--- src/rtl/rpn_cmd_pkg.sv ---
// Shared types and constants for the keypad command scheduler.
package rpn_cmd_pkg;

  // 2-bit command code stored in the FIFO; value equals its ATC bit position.
  typedef enum logic [1:0] {
    CMD_MULT = 2'd0,
    CMD_ADD  = 2'd1,
    CMD_POP  = 2'd2,
    CMD_PUSH = 2'd3
  } cmd_e;

  // ATC register bit positions.
  localparam int ATC_MULT = 0;
  localparam int ATC_ADD  = 1;
  localparam int ATC_POP  = 2;
  localparam int ATC_PUSH = 3;
  localparam int ATC_OVF  = 4;

  // Issue FSM states.
  typedef enum logic [1:0] {
    ST_IDLE    = 2'd0,
    ST_PRESENT = 2'd1,
    ST_HOLDOFF = 2'd2
  } state_e;

  // One-hot ATC image of a command code.
  function automatic logic [3:0] cmd_onehot(input logic [1:0] code);
    return 4'b0001 << code;
  endfunction

  // Highest-priority pending command (MULT > ADD > POP > PUSH).
  function automatic cmd_e prio_pick(input logic [3:0] pend);
    if (pend[ATC_MULT])     return CMD_MULT;
    else if (pend[ATC_ADD]) return CMD_ADD;
    else if (pend[ATC_POP]) return CMD_POP;
    else                    return CMD_PUSH;
  endfunction

endpackage

--- src/rtl/rpn_cmd_fifo.sv ---
// Small synchronous FIFO for 2-bit command codes with exact occupancy count.
// push is honoured when not full or when a pop happens in the same cycle;
// pop is honoured only when not empty. rd_data shows the head combinationally.
module rpn_cmd_fifo #(
  parameter int DEPTH = 4,
  parameter int W     = 2
) (
  input  logic                     clk,
  input  logic                     reset_n,
  input  logic                     push,
  input  logic [W-1:0]             wr_data,
  input  logic                     pop,
  output logic [W-1:0]             rd_data,
  output logic                     full,
  output logic                     empty,
  output logic [$clog2(DEPTH):0]   level
);

  localparam int AW = $clog2(DEPTH);
  localparam int LW = AW + 1;

  logic [W-1:0]  mem [DEPTH];
  logic [AW-1:0] wr_ptr;
  logic [AW-1:0] rd_ptr;
  logic          wr_ok;
  logic          rd_ok;

  assign full    = (level == LW'(DEPTH));
  assign empty   = (level == '0);
  assign rd_ok   = pop && !empty;
  assign wr_ok   = push && (!full || rd_ok);
  assign rd_data = mem[rd_ptr];

  // Storage, pointers (wrap modulo DEPTH) and occupancy.
  always_ff @(posedge clk or negedge reset_n) begin
    if (!reset_n) begin
      for (int i = 0; i < DEPTH; i++) mem[i] <= '0;
      wr_ptr <= '0;
      rd_ptr <= '0;
      level  <= '0;
    end else begin
      if (wr_ok) begin
        mem[wr_ptr] <= wr_data;
        wr_ptr      <= wr_ptr + AW'(1);
      end
      if (rd_ok) rd_ptr <= rd_ptr + AW'(1);
      case ({wr_ok, rd_ok})
        2'b10:   level <= level + LW'(1);
        2'b01:   level <= level - LW'(1);
        default: level <= level;
      endcase
    end
  end

endmodule

--- src/rtl/rpn_cmd_scheduler.sv ---
// Keypad command scheduler: synchronises four buttons, edge-detects them,
// latches presses in a pending register, enqueues them by fixed priority and
// presents one command at a time on the CPU ATC register until acknowledged.
// Handshake: atc_ack is a one-cycle pulse that is only honoured while a
// command is presented; the next command never appears before HOLDOFF idle
// cycles have elapsed after the acknowledge.
module rpn_cmd_scheduler
  import rpn_cmd_pkg::*;
#(
  parameter int DEPTH       = 4,
  parameter int SYNC_STAGES = 2,
  parameter int HOLDOFF     = 2
) (
  input  logic                   clk,
  input  logic                   reset_n,
  input  logic                   btn_mult,
  input  logic                   btn_add,
  input  logic                   btn_pop,
  input  logic                   btn_push,
  input  logic                   arith_ovf,
  input  logic                   atc_ack,
  output logic [7:0]             atc_bits,
  output logic                   busy,
  output logic [$clog2(DEPTH):0] fifo_level,
  output logic [7:0]             drop_cnt
);

  localparam int CW = (HOLDOFF > 1) ? $clog2(HOLDOFF) : 1;

  logic [3:0]    btn_vec;
  logic [3:0]    sync_q [SYNC_STAGES];
  logic [3:0]    prev_q;
  logic [3:0]    edge_det;
  logic [3:0]    pending;
  logic [3:0]    drops;
  logic [2:0]    drop_num;
  logic [8:0]    drop_sum;
  logic          grant_valid;
  cmd_e          grant_code;
  logic [3:0]    grant_mask;
  logic          fifo_wr;
  logic          fifo_rd;
  logic [1:0]    fifo_head;
  logic          fifo_full;
  logic          fifo_empty;
  state_e        fsm_state;
  logic [CW-1:0] hold_cnt;
  logic [3:0]    cmd_bits;
  logic          ovf_q;

  // Bit order matches ATC positions so bit i always means the same command.
  assign btn_vec = {btn_push, btn_pop, btn_add, btn_mult};

  // Synchroniser chain plus previous-value flop for rising-edge detection.
  always_ff @(posedge clk or negedge reset_n) begin
    if (!reset_n) begin
      for (int i = 0; i < SYNC_STAGES; i++) sync_q[i] <= '0;
      prev_q <= '0;
    end else begin
      sync_q[0] <= btn_vec;
      for (int i = 1; i < SYNC_STAGES; i++) sync_q[i] <= sync_q[i-1];
      prev_q <= sync_q[SYNC_STAGES-1];
    end
  end

  assign edge_det = sync_q[SYNC_STAGES-1] & ~prev_q;
  assign drops    = edge_det & pending;

  // Priority select of one pending command; a full FIFO only accepts it
  // when the issue FSM pops in the same cycle, otherwise it stays pending.
  assign grant_valid = |pending;
  assign grant_code  = prio_pick(pending);
  assign fifo_rd     = (fsm_state == ST_IDLE) && !fifo_empty;
  assign fifo_wr     = grant_valid && (!fifo_full || fifo_rd);
  assign grant_mask  = fifo_wr ? cmd_onehot(grant_code) : 4'b0000;

  // Number of presses that hit an already-pending command this cycle.
  always_comb begin
    drop_num = '0;
    for (int i = 0; i < 4; i++) drop_num = drop_num + {2'b00, drops[i]};
  end

  assign drop_sum = {1'b0, drop_cnt} + {6'b000000, drop_num};

  // Pending register and saturating drop counter.
  always_ff @(posedge clk or negedge reset_n) begin
    if (!reset_n) begin
      pending  <= '0;
      drop_cnt <= '0;
    end else begin
      pending  <= (pending & ~grant_mask) | edge_det;
      drop_cnt <= drop_sum[8] ? 8'hFF : drop_sum[7:0];
    end
  end

  rpn_cmd_fifo #(
    .DEPTH (DEPTH),
    .W     (2)
  ) u_fifo (
    .clk     (clk),
    .reset_n (reset_n),
    .push    (fifo_wr),
    .wr_data (grant_code),
    .pop     (fifo_rd),
    .rd_data (fifo_head),
    .full    (fifo_full),
    .empty   (fifo_empty),
    .level   (fifo_level)
  );

  // Issue FSM: present the FIFO head, wait for ack, then hold off.
  always_ff @(posedge clk or negedge reset_n) begin
    if (!reset_n) begin
      fsm_state <= ST_IDLE;
      hold_cnt  <= '0;
      cmd_bits  <= '0;
    end else begin
      case (fsm_state)
        ST_IDLE: begin
          if (!fifo_empty) begin
            cmd_bits  <= cmd_onehot(fifo_head);
            fsm_state <= ST_PRESENT;
          end
        end
        ST_PRESENT: begin
          if (atc_ack) begin
            cmd_bits <= '0;
            if (HOLDOFF == 0) begin
              fsm_state <= ST_IDLE;
            end else begin
              hold_cnt  <= CW'(HOLDOFF - 1);
              fsm_state <= ST_HOLDOFF;
            end
          end
        end
        ST_HOLDOFF: begin
          if (hold_cnt == '0) fsm_state <= ST_IDLE;
          else                hold_cnt  <= hold_cnt - CW'(1);
        end
        default: fsm_state <= ST_IDLE;
      endcase
    end
  end

  // Overflow flag is a plain one-cycle register, independent of the FSM.
  always_ff @(posedge clk or negedge reset_n) begin
    if (!reset_n) ovf_q <= 1'b0;
    else          ovf_q <= arith_ovf;
  end

  assign atc_bits = {3'b000, ovf_q, cmd_bits};
  assign busy     = (fsm_state != ST_IDLE) || !fifo_empty;

endmodule

--- config.mk ---
export PLATFORM = asap7
export DESIGN_NAME = rpn_cmd_scheduler
export DESIGN_NICKNAME = d
export VERILOG_FILES = /design/src/rtl/rpn_cmd_pkg.sv /design/src/rtl/rpn_cmd_fifo.sv /design/src/rtl/rpn_cmd_scheduler.sv
export SDC_FILE = /design/constraint.sdc
export NUM_CORES = 1
export LEC_CHECK = 0
export BUFFER_PORTS_ARGS = -buffer_cell BUFx2_ASAP7_75t_R
export CAP_MARGIN = 20
export CORE_ASPECT_RATIO = 1.2
export CORE_MARGIN = 1.2
export CORE_UTILIZATION = 47
export CORNER = WC
export DETAILED_ROUTE_END_ITERATION = 7
export PLACE_DENSITY = 0.68
export SLEW_MARGIN = 5
export SYNTH_ARGS = -nofsm -noshare
export SYNTH_HDL_FRONTEND = slang
export SYNTH_SLANG_ARGS = --single-unit
--- constraint.sdc ---
# times in ps, capacitances in fF
create_clock -name clk -period 780 [get_ports clk]
set_clock_uncertainty 20 [all_clocks]
set_input_delay 117 -clock clk [delete_from_list [all_inputs] [get_ports clk]]
set_output_delay 117 -clock clk [all_outputs]
set_load 0.5 [all_outputs]
## After elaboration in Yosys (flattened, before gate mapping)

Cells that the tools add are included.

- Bits in registers: 47
- Latch bits: 0
- RAM bits: 0
- ROM bits: 0
- Bits of input ports: 8
- Output and inout bits: 20
- Logic and storage cells: 88
- Memories kept: 0

- Add/subtract/negate cells: 9
- Multiply operators: 0
- Div/mod/pow operators: 0
- $lt $le $gt $ge: 3
- Equal/unequal tests: 8
- Shift operators: 2
- Muxes and demuxes: 22
- Bitwise operators: 8
- Reductions and logical operators: 20

Operators with widths:

| operator | count |
|---|---|
| 2-to-1 mux 2 bit | 8 |
| bitwise AND 4 bit | 3 |
| 2-to-1 mux 4 bit | 3 |
| adder 8 x 3 -> 9 bit | 1 |
| bitwise mux 8 bit | 1 |
| 2-to-1 mux 8 bit | 1 |
| NOT 4 bit | 2 |
| one-hot mux 4 bit (2 select lines) | 1 |
| nonzero test 2 bit | 4 |
| left shift 1 x 2 -> 4 bit, first input constant | 2 |
| >= comparator 3 bit, second input constant | 2 |
| inequality test 2 bit, second input constant | 3 |
| NOT 2 -> 3 bit | 2 |
| one-hot mux 2 bit (3 select lines) | 1 |
| one-hot mux 3 bit (2 select lines) | 1 |
| AND reduction 3 bit | 2 |
| logical AND 1 bit | 5 |
| adder 2 x 1 -> 2 bit, second input constant | 2 |
| binary-select mux 2 bit (select 2 bit) | 1 |
| demux 2 bit (select 2 bit) | 1 |
| equality test 2 x 1 -> 1 bit, second input constant | 2 |
| equality test 2 bit, second input constant | 2 |
| OR 4 bit | 1 |
| OR reduction 4 bit | 1 |
| other kinds (15) | 20 |

## Longest topological paths before layout

Gate-level depths: netlist of run 1.

- Word-level depth: 9
- Gate-level depth with buffers: 11
- Gate-level depth less buffers: 11

## By module

From an unflattened synthesis of run 1, not the netlist that was laid out.

- Cells, all modules: 240
- Area, all modules: 34.846 µm²

Modules (own cells, without submodules):

| module | instances | cells each | area each (µm²) | sequential area each (µm²) |
|---|---|---|---|---|
| rpn_cmd_scheduler | 1 | 141 | 21.316 | 12.131 |
| rpn_cmd_fifo | 1 | 99 | 13.530 | 5.686 |

## Worst setup path after synthesis of run 1

OpenSTA, ideal clock, no wires.

- Path kind: reg2reg
- Start: register pending[0]
- End: register drop_cnt[4]
- Setup time: 33.4 ps
- Arrival: 528.6 ps
- Data required time: 726.6 ps
- Slack: 198.0 ps
- Stages on the path, launching flop included: 12
- Path buffers: 1
- Period minus slack after synthesis: 582.0 ps
- Path through: DFFASRHQNx1 > BUFx3 > OR3x1 > FAx1 > INVx1 > FAx1 > INVx1 > FAx1 > INVx1 > NOR2x1 > AND2x2 > OR2x2

- Longest elaborated chain between the ends: 6

RTL lines:

| what | RTL line | text |
|---|---|---|
| start, declared | rpn_cmd_scheduler.sv:34 | `logic [3:0] pending;` |
| start signal, assigned | rpn_cmd_scheduler.sv:91 | `pending <= (pending & ~grant_mask) \| edge_det;` |
| bitwise AND 4 bit | rpn_cmd_scheduler.sv:67 | `assign drops = edge_det & pending;` |
| adder 1 x 1 -> 2 bit | rpn_cmd_scheduler.sv:80 | `for (int i = 0; i < 4; i++) drop_num = drop_num + {2'b00, drops[i]};` |
| adder 2 x 1 -> 3 bit | rpn_cmd_scheduler.sv:80 |  |
| adder 3 x 1 -> 3 bit | rpn_cmd_scheduler.sv:80 |  |
| adder 8 x 3 -> 9 bit | rpn_cmd_scheduler.sv:83 | `assign drop_sum = {1'b0, drop_cnt} + {6'b000000, drop_num};` |
| 2-to-1 mux 8 bit | rpn_cmd_scheduler.sv:92 | `drop_cnt <= drop_sum[8] ? 8'hFF : drop_sum[7:0];` |
| end signal, assigned | rpn_cmd_scheduler.sv:92 |  |
| end, declared | rpn_cmd_scheduler.sv:25 | `output logic [7:0] drop_cnt` |

Every way passes these cells.
A chain may end at the register's enable or synchronous reset.

## Final worst setup path of run 1

Same ends and word-level chain as after synthesis.

==> results of run 1 <==
## cells in the final DEF, fill, tap and decap left out, types with 3 or more instances in the layout
cell type,netlist,layout
TIEHIx1,1,47
AND4x1,6,6
AO31x2,4,4
TIELOx1,1,3
BUFx2,6,35
FAx1,3,3
OAI21x1,4,4
OR3x1,10,10
INVx1,45,45
OA21x2,5,5
AND2x2,6,6
AND3x1,11,11
NAND2x1,10,10
OR2x2,5,5
AO21x1,17,17
OAI22x1,4,4
XNOR2x2,6,6
NOR2x1,9,9
AOI21x1,9,9
DFFASRHQNx1,47,47
## power by group
group	internal [W]	total, W	switching (W)	leakage, nW
Combinational	0.0000598	0.000111	0.0000509	198
Clock	0.0000124	0.0000295	0.0000170	12.7
Sequential	0.0000772	0.000102	0.0000246	113
Total	0.000149	0.000242	0.0000925	324
## registers in the layout, summed over array words and instances (netlist names)
name,cells
drop_cnt,8
u_fifo.rd_ptr,2
prev_q,4
hold_cnt,1
cmd_bits,4
u_fifo.mem,8
u_fifo.level,3
fsm_state,2
sync_q,8
pending,4
ovf_q,1
u_fifo.wr_ptr,2
## worst reg2reg max path, stage by stage (launching register included)
cell	delay (ps)
DFFASRHQNx1	148
OR3x1	72
FAx1	56
INVx1	31
FAx1	38
INVx1	34
FAx1	66
INVx1	38
NOR2x1	40
AND2x2	43
OR2x2	30
## routing by layer
metal,GRT usage,routed length [µm]
M7,0,0
M6,0,0
M5,0.0167,19
M4,0.0234,41
M3,0.113,259
M2,0.111,176
## synthesized netlist by cell type, types with 2 or more instances
library cell and n:
AND2x2 6, AND3x1 11, AND4x1 6, AO21x1 17
AO22x1 2, AO31x2 4, AOI21x1 9, BUFx2 6
BUFx3 5, BUFx6f 2, DFFASRHQNx1 47, FAx1 3
INVx1 45, NAND2x1 10, NAND3x1 2, NOR2x1 9
OA211x2 2, OA21x2 5, OAI21x1 4, OAI22x1 4
OR2x2 5, OR3x1 10, OR4x1 2, XNOR2x2 6
## per-stage QoR
step / instance area [µm²] / setup WS (ps) / total power, W
3_3_place_gp: 39.4 / 151 / 0.000214
2_1_floorplan: 36.8 / 198 / 0.000202
6_report: 40.6 / 142 / 0.000242
4_1_cts: 40.5 / 139 / 0.000244
3_5_place_dp: 39.4 / 147 / 0.000215
5_1_grt: 40.6 / 109 / 0.000253
## logic make-up after synthesis
| group | share of synthesized area |
|---|---|
| buffers and inverters | 0.0903 |
| and+or+nand+nor | 0.177 |
| xor gates and xnor gates | 0.0277 |
| DFF | 0.513 |
| AOI/OAI and AO/OA | 0.168 |
| adders and majority gates | 0.0214 |
| other | 0.00252 |
## worst max path at each step
| stage | startpoint | slack (ps) | depth (start not counted) | endpoint |
|---|---|---|---|---|
| 6_report | pending[0] | 142 | 10 | drop_cnt[4] |
| 5_1_grt | pending[0] | 109 | 10 | drop_cnt[4] |
| 4_1_cts | pending[0] | 139 | 10 | drop_cnt[4] |
| 3_5_place_dp | pending[0] | 147 | 10 | drop_cnt[4] |
| 3_3_place_gp | pending[0] | 151 | 10 | drop_cnt[4] |
| 2_1_floorplan | pending[0] | 198 | 11 | drop_cnt[4] |
## layout make-up
cell class | count | share of cell area
timing repair buffer | 30 | 0.0539
inverter | 45 | 0.0485
tap | 68 | 0.0488
clock inverter | 1 | 0.00215
tie | 50 | 0.0539
clock buffer | 7 | 0.0176
multi-input combinational | 124 | 0.336
sequential | 47 | 0.439
==> summary.md, run 1 <==
| Metric | Value |
|---|---|
| Final core occ | `0.569` |
| Number of diodes | `0` |
| 1st-iter DRT viols | `34` |
| P_leak | `roughly 320 nW` |
| Dominant synthesized flop cell | `DFFASRHQNx1` |
| First-pass GRT wire length | `~850 µm` |
| Share of cells above drive strength 1 | `0.234` |
| Register area share after synthesis | `0.513` |
| Leading post-synthesis cells by cell area | `DFFASRHQNx1 51%, INVx1 5.7%, AO21x1 4.3%, AOI21x1 3.0%, AND3x1 2.8%` |
| Final ANT Viol Nets | `0` |
| Core area | `just over 70 µm²` |
| Reg2reg start | `pending[0]` |
| Max Slew Vio Count | `0` |
| Routed wire length | `~500 µm` |
| GP Congestion | `between 0.5 and 0.6` |
| Die outline width | `10.2 µm` |
| Top cell type's share of synthesized area | `0.513` |
| Count of distinct cell types in the synthesized netlist | `33` |
| Synth Register Bits | `47` |
| Minimum clock period after layout | `approximately 640 ps` |
| Outcome | `finished clean` |
| Std-Cell Rows | `34` |
| Skew-Pair Late Insertion Delay | `between 80 and 90 ps` |
| IO Port Bufs | `24` |
| CTS tree | `done` |
| FFs w/ async S/R, synth | `1.00` |
| Wire per inst | `about 1.3 µm` |
| Mapped Cells | `231` |
| Via count | `between 2000 and 2500` |
| Max_cap viols | `0` |
| Area Growth Syn to Fin | `17.0%` |
| Final HPWL DP | `between 300 and 400 µm` |
| Worst-Margin Slew | `about 220 ps` |
| Post-Syn Area | `34.7 µm²` |
| Hold slack | `6.22 ps` |
| Worst reg2reg path depth | `10` |
| Largest net degree at the start of global routing | `35` |
| Worst hold path class | `input pin to async pin` |
| I/O Pins | `28` |
| Non-filler cells, final | `around 370` |
| TritonCTS Sinks | `47` |
| Vias in the first global route | `between 1500 and 2000` |
| Reg-to-Reg End | `drop_cnt[4]` |
| Top Family by Delay on Critical Path | `simple AND/OR/NAND/NOR gates` |
| Setup violators final | `0` |
| # DRC | `0` |
| Final worst-path cycle share | `0.818` |
| Multi-input logic area | `roughly 14 µm²` |
| PostCTS Resize Cnt | `0` |
| Clock-pin slew on the worst setup and hold paths | `approximately 65 ps` |
| Num CTS Buffers | `5` |
| First-pass DRT Iterations | `3` |
| Maximum VDD drop | `~1.2 mV` |
| Crit Path Max Fanout | `9` |
| Syn Area/Cell | `around 0.15 µm²` |
| Final hold vios | `0` |
| Setup CP Type | `flop to flop` |
| Avg Vias per Cell | `roughly 5.6` |
| CTS max path bufs | `2` |
| H-tree depth | `2` |
| TNS Setup | `0 ps` |
| Synth Warn # | `1` |
| R2R Setup Slk | `142 ps` |
| Die area | `between 100 and 150 µm²` |
| Crit path DAT | `677 ps` |
| Area leader, netlist | `DFFASRHQNx1` |
| Total track usage | `0.0543` |
| FF+latch area | `about 18 µm²` |
| Clock root cell | `BUFx2` |
| Crit path capture type | `flop` |
| Hold Buf Count CTS | `3` |
| Pwr Density | `just under 6000 mW/mm²` |
| Fmax achieved | `roughly 1600 MHz` |
| Die Ht | `between 10 and 15 µm` |
| Crit path largest cell delay | `148 ps` |
| Cell Chain, Critical Path | `OR3x1 > FAx1 > INVx1 > FAx1 > INVx1 > FAx1 > INVx1 > NOR2x1 > AND2x2 > OR2x2` |
| Slowest stage cell on the critical path | `DFFASRHQNx1` |
| Total grt overflow | `0` |
| # fillers | `around 400` |
| Initial core utilization | `0.486` |
| Placed cells | `roughly 360` |
| # Post-CTS Setup Buffers | `0` |
| CP required | `approximately 800 ps` |
| Critical Path Start Type | `flop` |
| Worst slew margin | `0.323` |
| WP buf/inv | `3` |
| Nets | `314` |
| Unrepaired setup endpoints after global routing | `false` |
Power figures use the tool's default switching activity.
==> run 2, diff against run 1 <==
Clock period 780 ps to 660 ps, I/O delays scaled along.
==> run 2 against run 1 <==
  * Sequential share of layout area is 0.24 points higher
  * Highest routed layer unchanged
  * Fmax increased by 4.1%
  * Setup slack got worse by 95 ps
  * First-iteration DRC count increased by 100%
  * Utilization fell by 0.31 points
  * Via count shrank 2.3%
  * Design area fell by 0.54%
  * Clock power down 8.8%
==> summary.md, run 2 (synthesized netlist as in run 1, its figures left out) <==
| Metric | Value |
|---|---|
| GP Congestion | `around 0.54` |
| Area Growth Syn to Fin | `16.4%` |
| Maximum VDD drop | `1.38 mV` |
| Crit Path Max Fanout | `5` |
| I/O Pins | `28` |
| First-pass GRT wire length | `roughly 840 µm` |
| 1st-iter DRT viols | `69` |
| Clock-pin slew on the worst setup and hold paths | `roughly 62 ps` |
| Vias in the first global route | `~2000` |
| Minimum clock period after layout | `613 ps` |
| Pwr Density | `roughly 7000 mW/mm²` |
| Number of diodes | `0` |
| M3 wire len | `roughly 260 µm` |
| Slowest stage cell on the critical path | `DFFASRHQNx1` |
| Worst slew margin | `0.405` |
| Most frequent cells in the layout | `47 x DFFASRHQNx1, 47 x TIEHIx1, 45 x INVx1, 37 x BUFx2, 17 x AO21x1` |
| Die Ht | `between 10 and 15 µm` |
| Worst-Margin Slew | `roughly 190 ps` |
| CTS max path bufs | `2` |
| # Post-CTS Setup Buffers | `0` |
| Top Family by Delay on Critical Path | `simple AND/OR/NAND/NOR gates` |
| Final ANT Viol Nets | `0` |
| Avg Vias per Cell | `between 5 and 6` |
| Skew-Pair Late Insertion Delay | `83 ps` |
| Die outline width | `10.2 µm` |
| M2 Routed Length | `between 150 and 200 µm` |
| Total track usage | `0.0540` |
| Die area | `approximately 120 µm²` |
| Unrepaired setup endpoints after global routing | `false` |
| WP buf/inv | `3` |
| Wire per inst | `between 1 and 1.5 µm` |
| Final hold vios | `0` |
| TNS Setup | `0 ps` |
| Crit path DAT | `roughly 650 ps` |
| IO Port Bufs | `24` |
| CTS tree | `done` |
| Worst setup margin | `roughly 47 ps` |
| Nets | `about 320` |
| Setup violators final | `0` |
| Routed wl M4 | `31 µm` |
| Area after DPL | `39.5 µm²` |
| First-pass DRT Iterations | `4` |
| Final core occ | `0.566` |
| Share of cells above drive strength 1 | `0.234` |
| Final HPWL DP | `about 380 µm` |
| Core area | `~70 µm²` |
| TritonCTS Sinks | `between 40 and 50` |
| # DRC | `0` |
| Total Power | `between 0.0002 and 0.0003 W` |
| CP required | `about 700 ps` |
| Max Slew Vio Count | `0` |
| Final worst-path cycle share | `0.929` |
| Routed wire length | `a little under 500 µm` |
| Total grt overflow | `0` |
| Via count | `roughly 2000` |
| Outcome | `finished clean` |
| Crit path capture type | `flop` |
| Crit path largest cell delay | `between 100 and 150 ps` |
| Worst hold path class | `input pin to flop` |
| H-tree depth | `2` |
| P_leak | `around 320 nW` |
| Clock root cell | `BUFx2` |
| Std-Cell Rows | `34` |
| Critical Path Start Type | `flop` |
| Setup CP Type | `flop to flop` |
| Largest net degree at the start of global routing | `31` |
| Num CTS Buffers | `5` |
| Top Registers | `drop_cnt (8), sync_q (8), u_fifo.mem (8)` |
| Max_cap viols | `0` |
| DP Worst Slack | `between 50 and 60 ps` |
| Initial core utilization | `0.486` |
| Cell Chain, Critical Path | `OR3x1 > FAx1 > INVx1 > FAx1 > INVx1 > FAx1 > INVx1 > NOR2x1 > AND2x2 > OR2x2` |
| Final instance area | `around 40 µm²` |
| Fmax achieved | `approximately 1600 MHz` |
[run 2: cell count changes in the layout (fill, tap and decap cells not counted)]
cell	previous run	this run
BUFx2	35	37
BUFx8	2	0
INVx3	0	1
INVx4	1	0
[run 2: path summary, 6_finish.rpt]
kind / cells after the start / slack [ps] / end / startpoint
setup / recovery: 10 / 47 / drop_cnt[4] / pending[2]
hold / removal: 2 / 11 / ovf_q / arith_ovf
setup reg to reg: 10 / 47 / drop_cnt[4] / pending[2]
hold reg to reg: 1 / 47 / sync_q[3] / sync_q[7]
max in group asynchronous: 2 / 440 / drop_cnt[7] / reset_n
min in group asynchronous: 1 / 21 / fsm_state[1] / reset_n
[run 2: area by class of cell]
class,count,area (µm²)
timing repair buffer,31,2.26
tap,68,1.98
sequential,47,17.8
clock inverter,1,0.0729
clock buffer,6,0.437
tie,50,2.19
inverter,45,1.97
fill,383,31.0
multi-input combinational,124,13.7
[run 2: what timing repair did]
action,in CTS,in global routing
setup endpoints to repair,0,0
gates resized for setup,0,0
endpoints found under the hold margin,5,0
hold buffers,5,0
[run 2: metal layers]
metal  up-vias  share of wire  global-route usage
M1         832              -                   -
M2        1138           0.38               0.113
M3          55           0.53               0.113
M4          18          0.063              0.0213
M5           0          0.033              0.0157
M6           0              0                   0
M7           -              0                   0
[run 2: stage by stage]
step	hold slack, ps	instances
final	11.0	372
after global routing	1.68	372
after CTS	8.52	372
after detailed placement	49.3	360
after global placement	47.9	360
after floorplan	47.2	279
[run 2: report_power, final]
part | internal, W | switching (W)
clock network | 0.00000778 | 0.0000191
registers | 0.0000913 | 0.0000283
logic | 0.0000708 | 0.0000606
total | 0.000170 | 0.000108
==> run 3, diff against run 2 <==
Clock period 660 ps to 776 ps, I/O delays scaled along.
==> run 3 against run 2 <==
  * Combinational power is 15% lower
  * Via count is 2.6% higher
  * Power is 13% lower
  * Fmax is 4.8% lower
  * Design area is 0.40% higher
==> summary.md, run 3 (synthesized netlist as in run 1, its figures left out) <==
| Metric | Value |
|---|---|
| First-pass DRT Iterations | `3` |
| Routed wire length | `approximately 500 µm` |
| IO Port Bufs | `24` |
| Unrepaired setup endpoints after global routing | `false` |
| 1st-iter DRT viols | `28` |
| M2 Routed Length | `approximately 180 µm` |
| Top Registers | `drop_cnt (8), sync_q (8), u_fifo.mem (8)` |
| Setup violators final | `0` |
| H-tree depth | `2` |
| Total grt overflow | `0` |
| Num CTS Buffers | `5` |
| Crit path capture type | `flop` |
| Setup CP Type | `flop to flop` |
| Area Growth Syn to Fin | `16.9%` |
| Minimum clock period after layout | `~640 ps` |
| First-pass GRT wire length | `853 µm` |
| Final HPWL DP | `between 300 and 400 µm` |
| Nets | `~310` |
| Largest net degree at the start of global routing | `29` |
| Core area | `between 70 and 80 µm²` |
| Area after DPL | `about 40 µm²` |
| Final worst-path cycle share | `0.830` |
| GP Congestion | `0.544` |
| Final ANT Viol Nets | `0` |
| Crit path DAT | `around 690 ps` |
| CP required | `between 800 and 900 ps` |
| Vias in the first global route | `1995` |
| Skew-Pair Late Insertion Delay | `approximately 87 ps` |
| Max_cap viols | `0` |
| PostCTS Resize Cnt | `0` |
| Die Ht | `roughly 12 µm` |
| TNS Setup | `0 ps` |
| TritonCTS Sinks | `47` |
| Worst slew margin | `0.420` |
| Total track usage | `0.0544` |
| Hold Buf Count CTS | `5` |
| Wire per inst | `roughly 1.4 µm` |
| Crit Path Max Fanout | `9` |
| Cell Chain, Critical Path | `OR3x1 > FAx1 > INVx1 > FAx1 > INVx1 > FAx1 > INVx1 > NOR2x1 > AND2x2 > OR2x2` |
| CTS max path bufs | `2` |
| Clock root cell | `BUFx2` |
| Die outline width | `10.2 µm` |
| Max Slew Vio Count | `0` |
| Maximum VDD drop | `about 1.3 mV` |
| P_leak | `roughly 320 nW` |
| M3 wire len | `between 200 and 300 µm` |
| Worst hold path class | `input pin to flop` |
| Via count | `between 2000 and 2500` |
| I/O Pins | `28` |
| Slowest stage cell on the critical path | `DFFASRHQNx1` |
| # DRC | `0` |
| Worst-Margin Slew | `about 190 ps` |
| CTS tree | `done` |
| Final hold vios | `0` |
| Share of cells above drive strength 1 | `0.234` |
| Critical Path Start Type | `flop` |
| Outcome | `finished clean` |
| # Post-CTS Setup Buffers | `0` |
| Pwr Density | `roughly 6000 mW/mm²` |
| Clock-pin slew on the worst setup and hold paths | `between 60 and 70 ps` |
| Routed wl M4 | `45 µm` |
| Fmax achieved | `around 1600 MHz` |
| Most frequent cells in the layout | `47 x DFFASRHQNx1, 47 x TIEHIx1, 45 x INVx1, 35 x BUFx2, 17 x AO21x1` |
| Final instance area | `just over 40 µm²` |
| Number of diodes | `0` |
| Avg Vias per Cell | `between 5 and 6` |
| Die area | `121 µm²` |
| Initial core utilization | `0.486` |
| Std-Cell Rows | `34` |
| Crit path largest cell delay | `around 150 ps` |
run 3: changes by cell type in the layout (fill, tap and decap cells not counted):
cell and delta:
BUFx10 +1, BUFx2 -2, INVx5 +1
run 3: layout make-up:
| type | count | area (µm²) |
|---|---|---|
| tie | 50 | 2.19 |
| timing repair buffer | 30 | 2.19 |
| clock buffer | 6 | 0.569 |
| inverter | 45 | 1.97 |
| fill | 404 | 30.8 |
| tap | 68 | 1.98 |
| clock inverter | 2 | 0.175 |
| multi-input combinational | 124 | 13.7 |
| sequential | 47 | 17.8 |
run 3: routing by layer:
layer,up-vias,global-route usage,share of wire
M4,20,0.0196,0.089
M3,105,0.116,0.52
M1,832,-,-
M5,0,0.0171,0.036
M2,1140,0.112,0.35
M7,-,0,0
M6,0,0,0
run 3: worst max-delay path, delay by kind of cell, from the launching register on:
kind          cells  cell delay [ps]
simple gates      4              184
fa+ha+maj         3              162
flops             1              150
buf+inv           3              106
run 3: stage by stage:
stage	util	std cells	setup WS, ps	total power, W	hold slack (ps)
detailed placement	0.552	359	140	0.000216	49.6
floorplan	-	279	194	0.000203	47.2
finish	0.568	372	132	0.000243	22.4
CTS	0.568	372	125	0.000244	19.7
global placement	0.552	359	147	0.000215	47.9
global route	0.568	372	95.5	0.000254	14.9
run 3: worst paths after layout:
path,startpoint,to,slack (ps),cells after the start
worst max-delay path,pending[0],drop_cnt[4],132,10
worst min-delay path,arith_ovf,ovf_q,22,2
worst max register to register,pending[0],drop_cnt[4],132,10
worst min register to register,sync_q[4],sync_q[0],46,1
min in group asynchronous,reset_n,hold_cnt,31,1
max in group asynchronous,reset_n,pending[2],538,2
run 3: power breakdown:
| part | internal [W] | leakage [nW] | switching [W] |
|---|---|---|---|
| clock network | 0.0000106 | 11.8 | 0.0000180 |
| logic | 0.0000601 | 198 | 0.0000514 |
| registers | 0.0000776 | 113 | 0.0000245 |
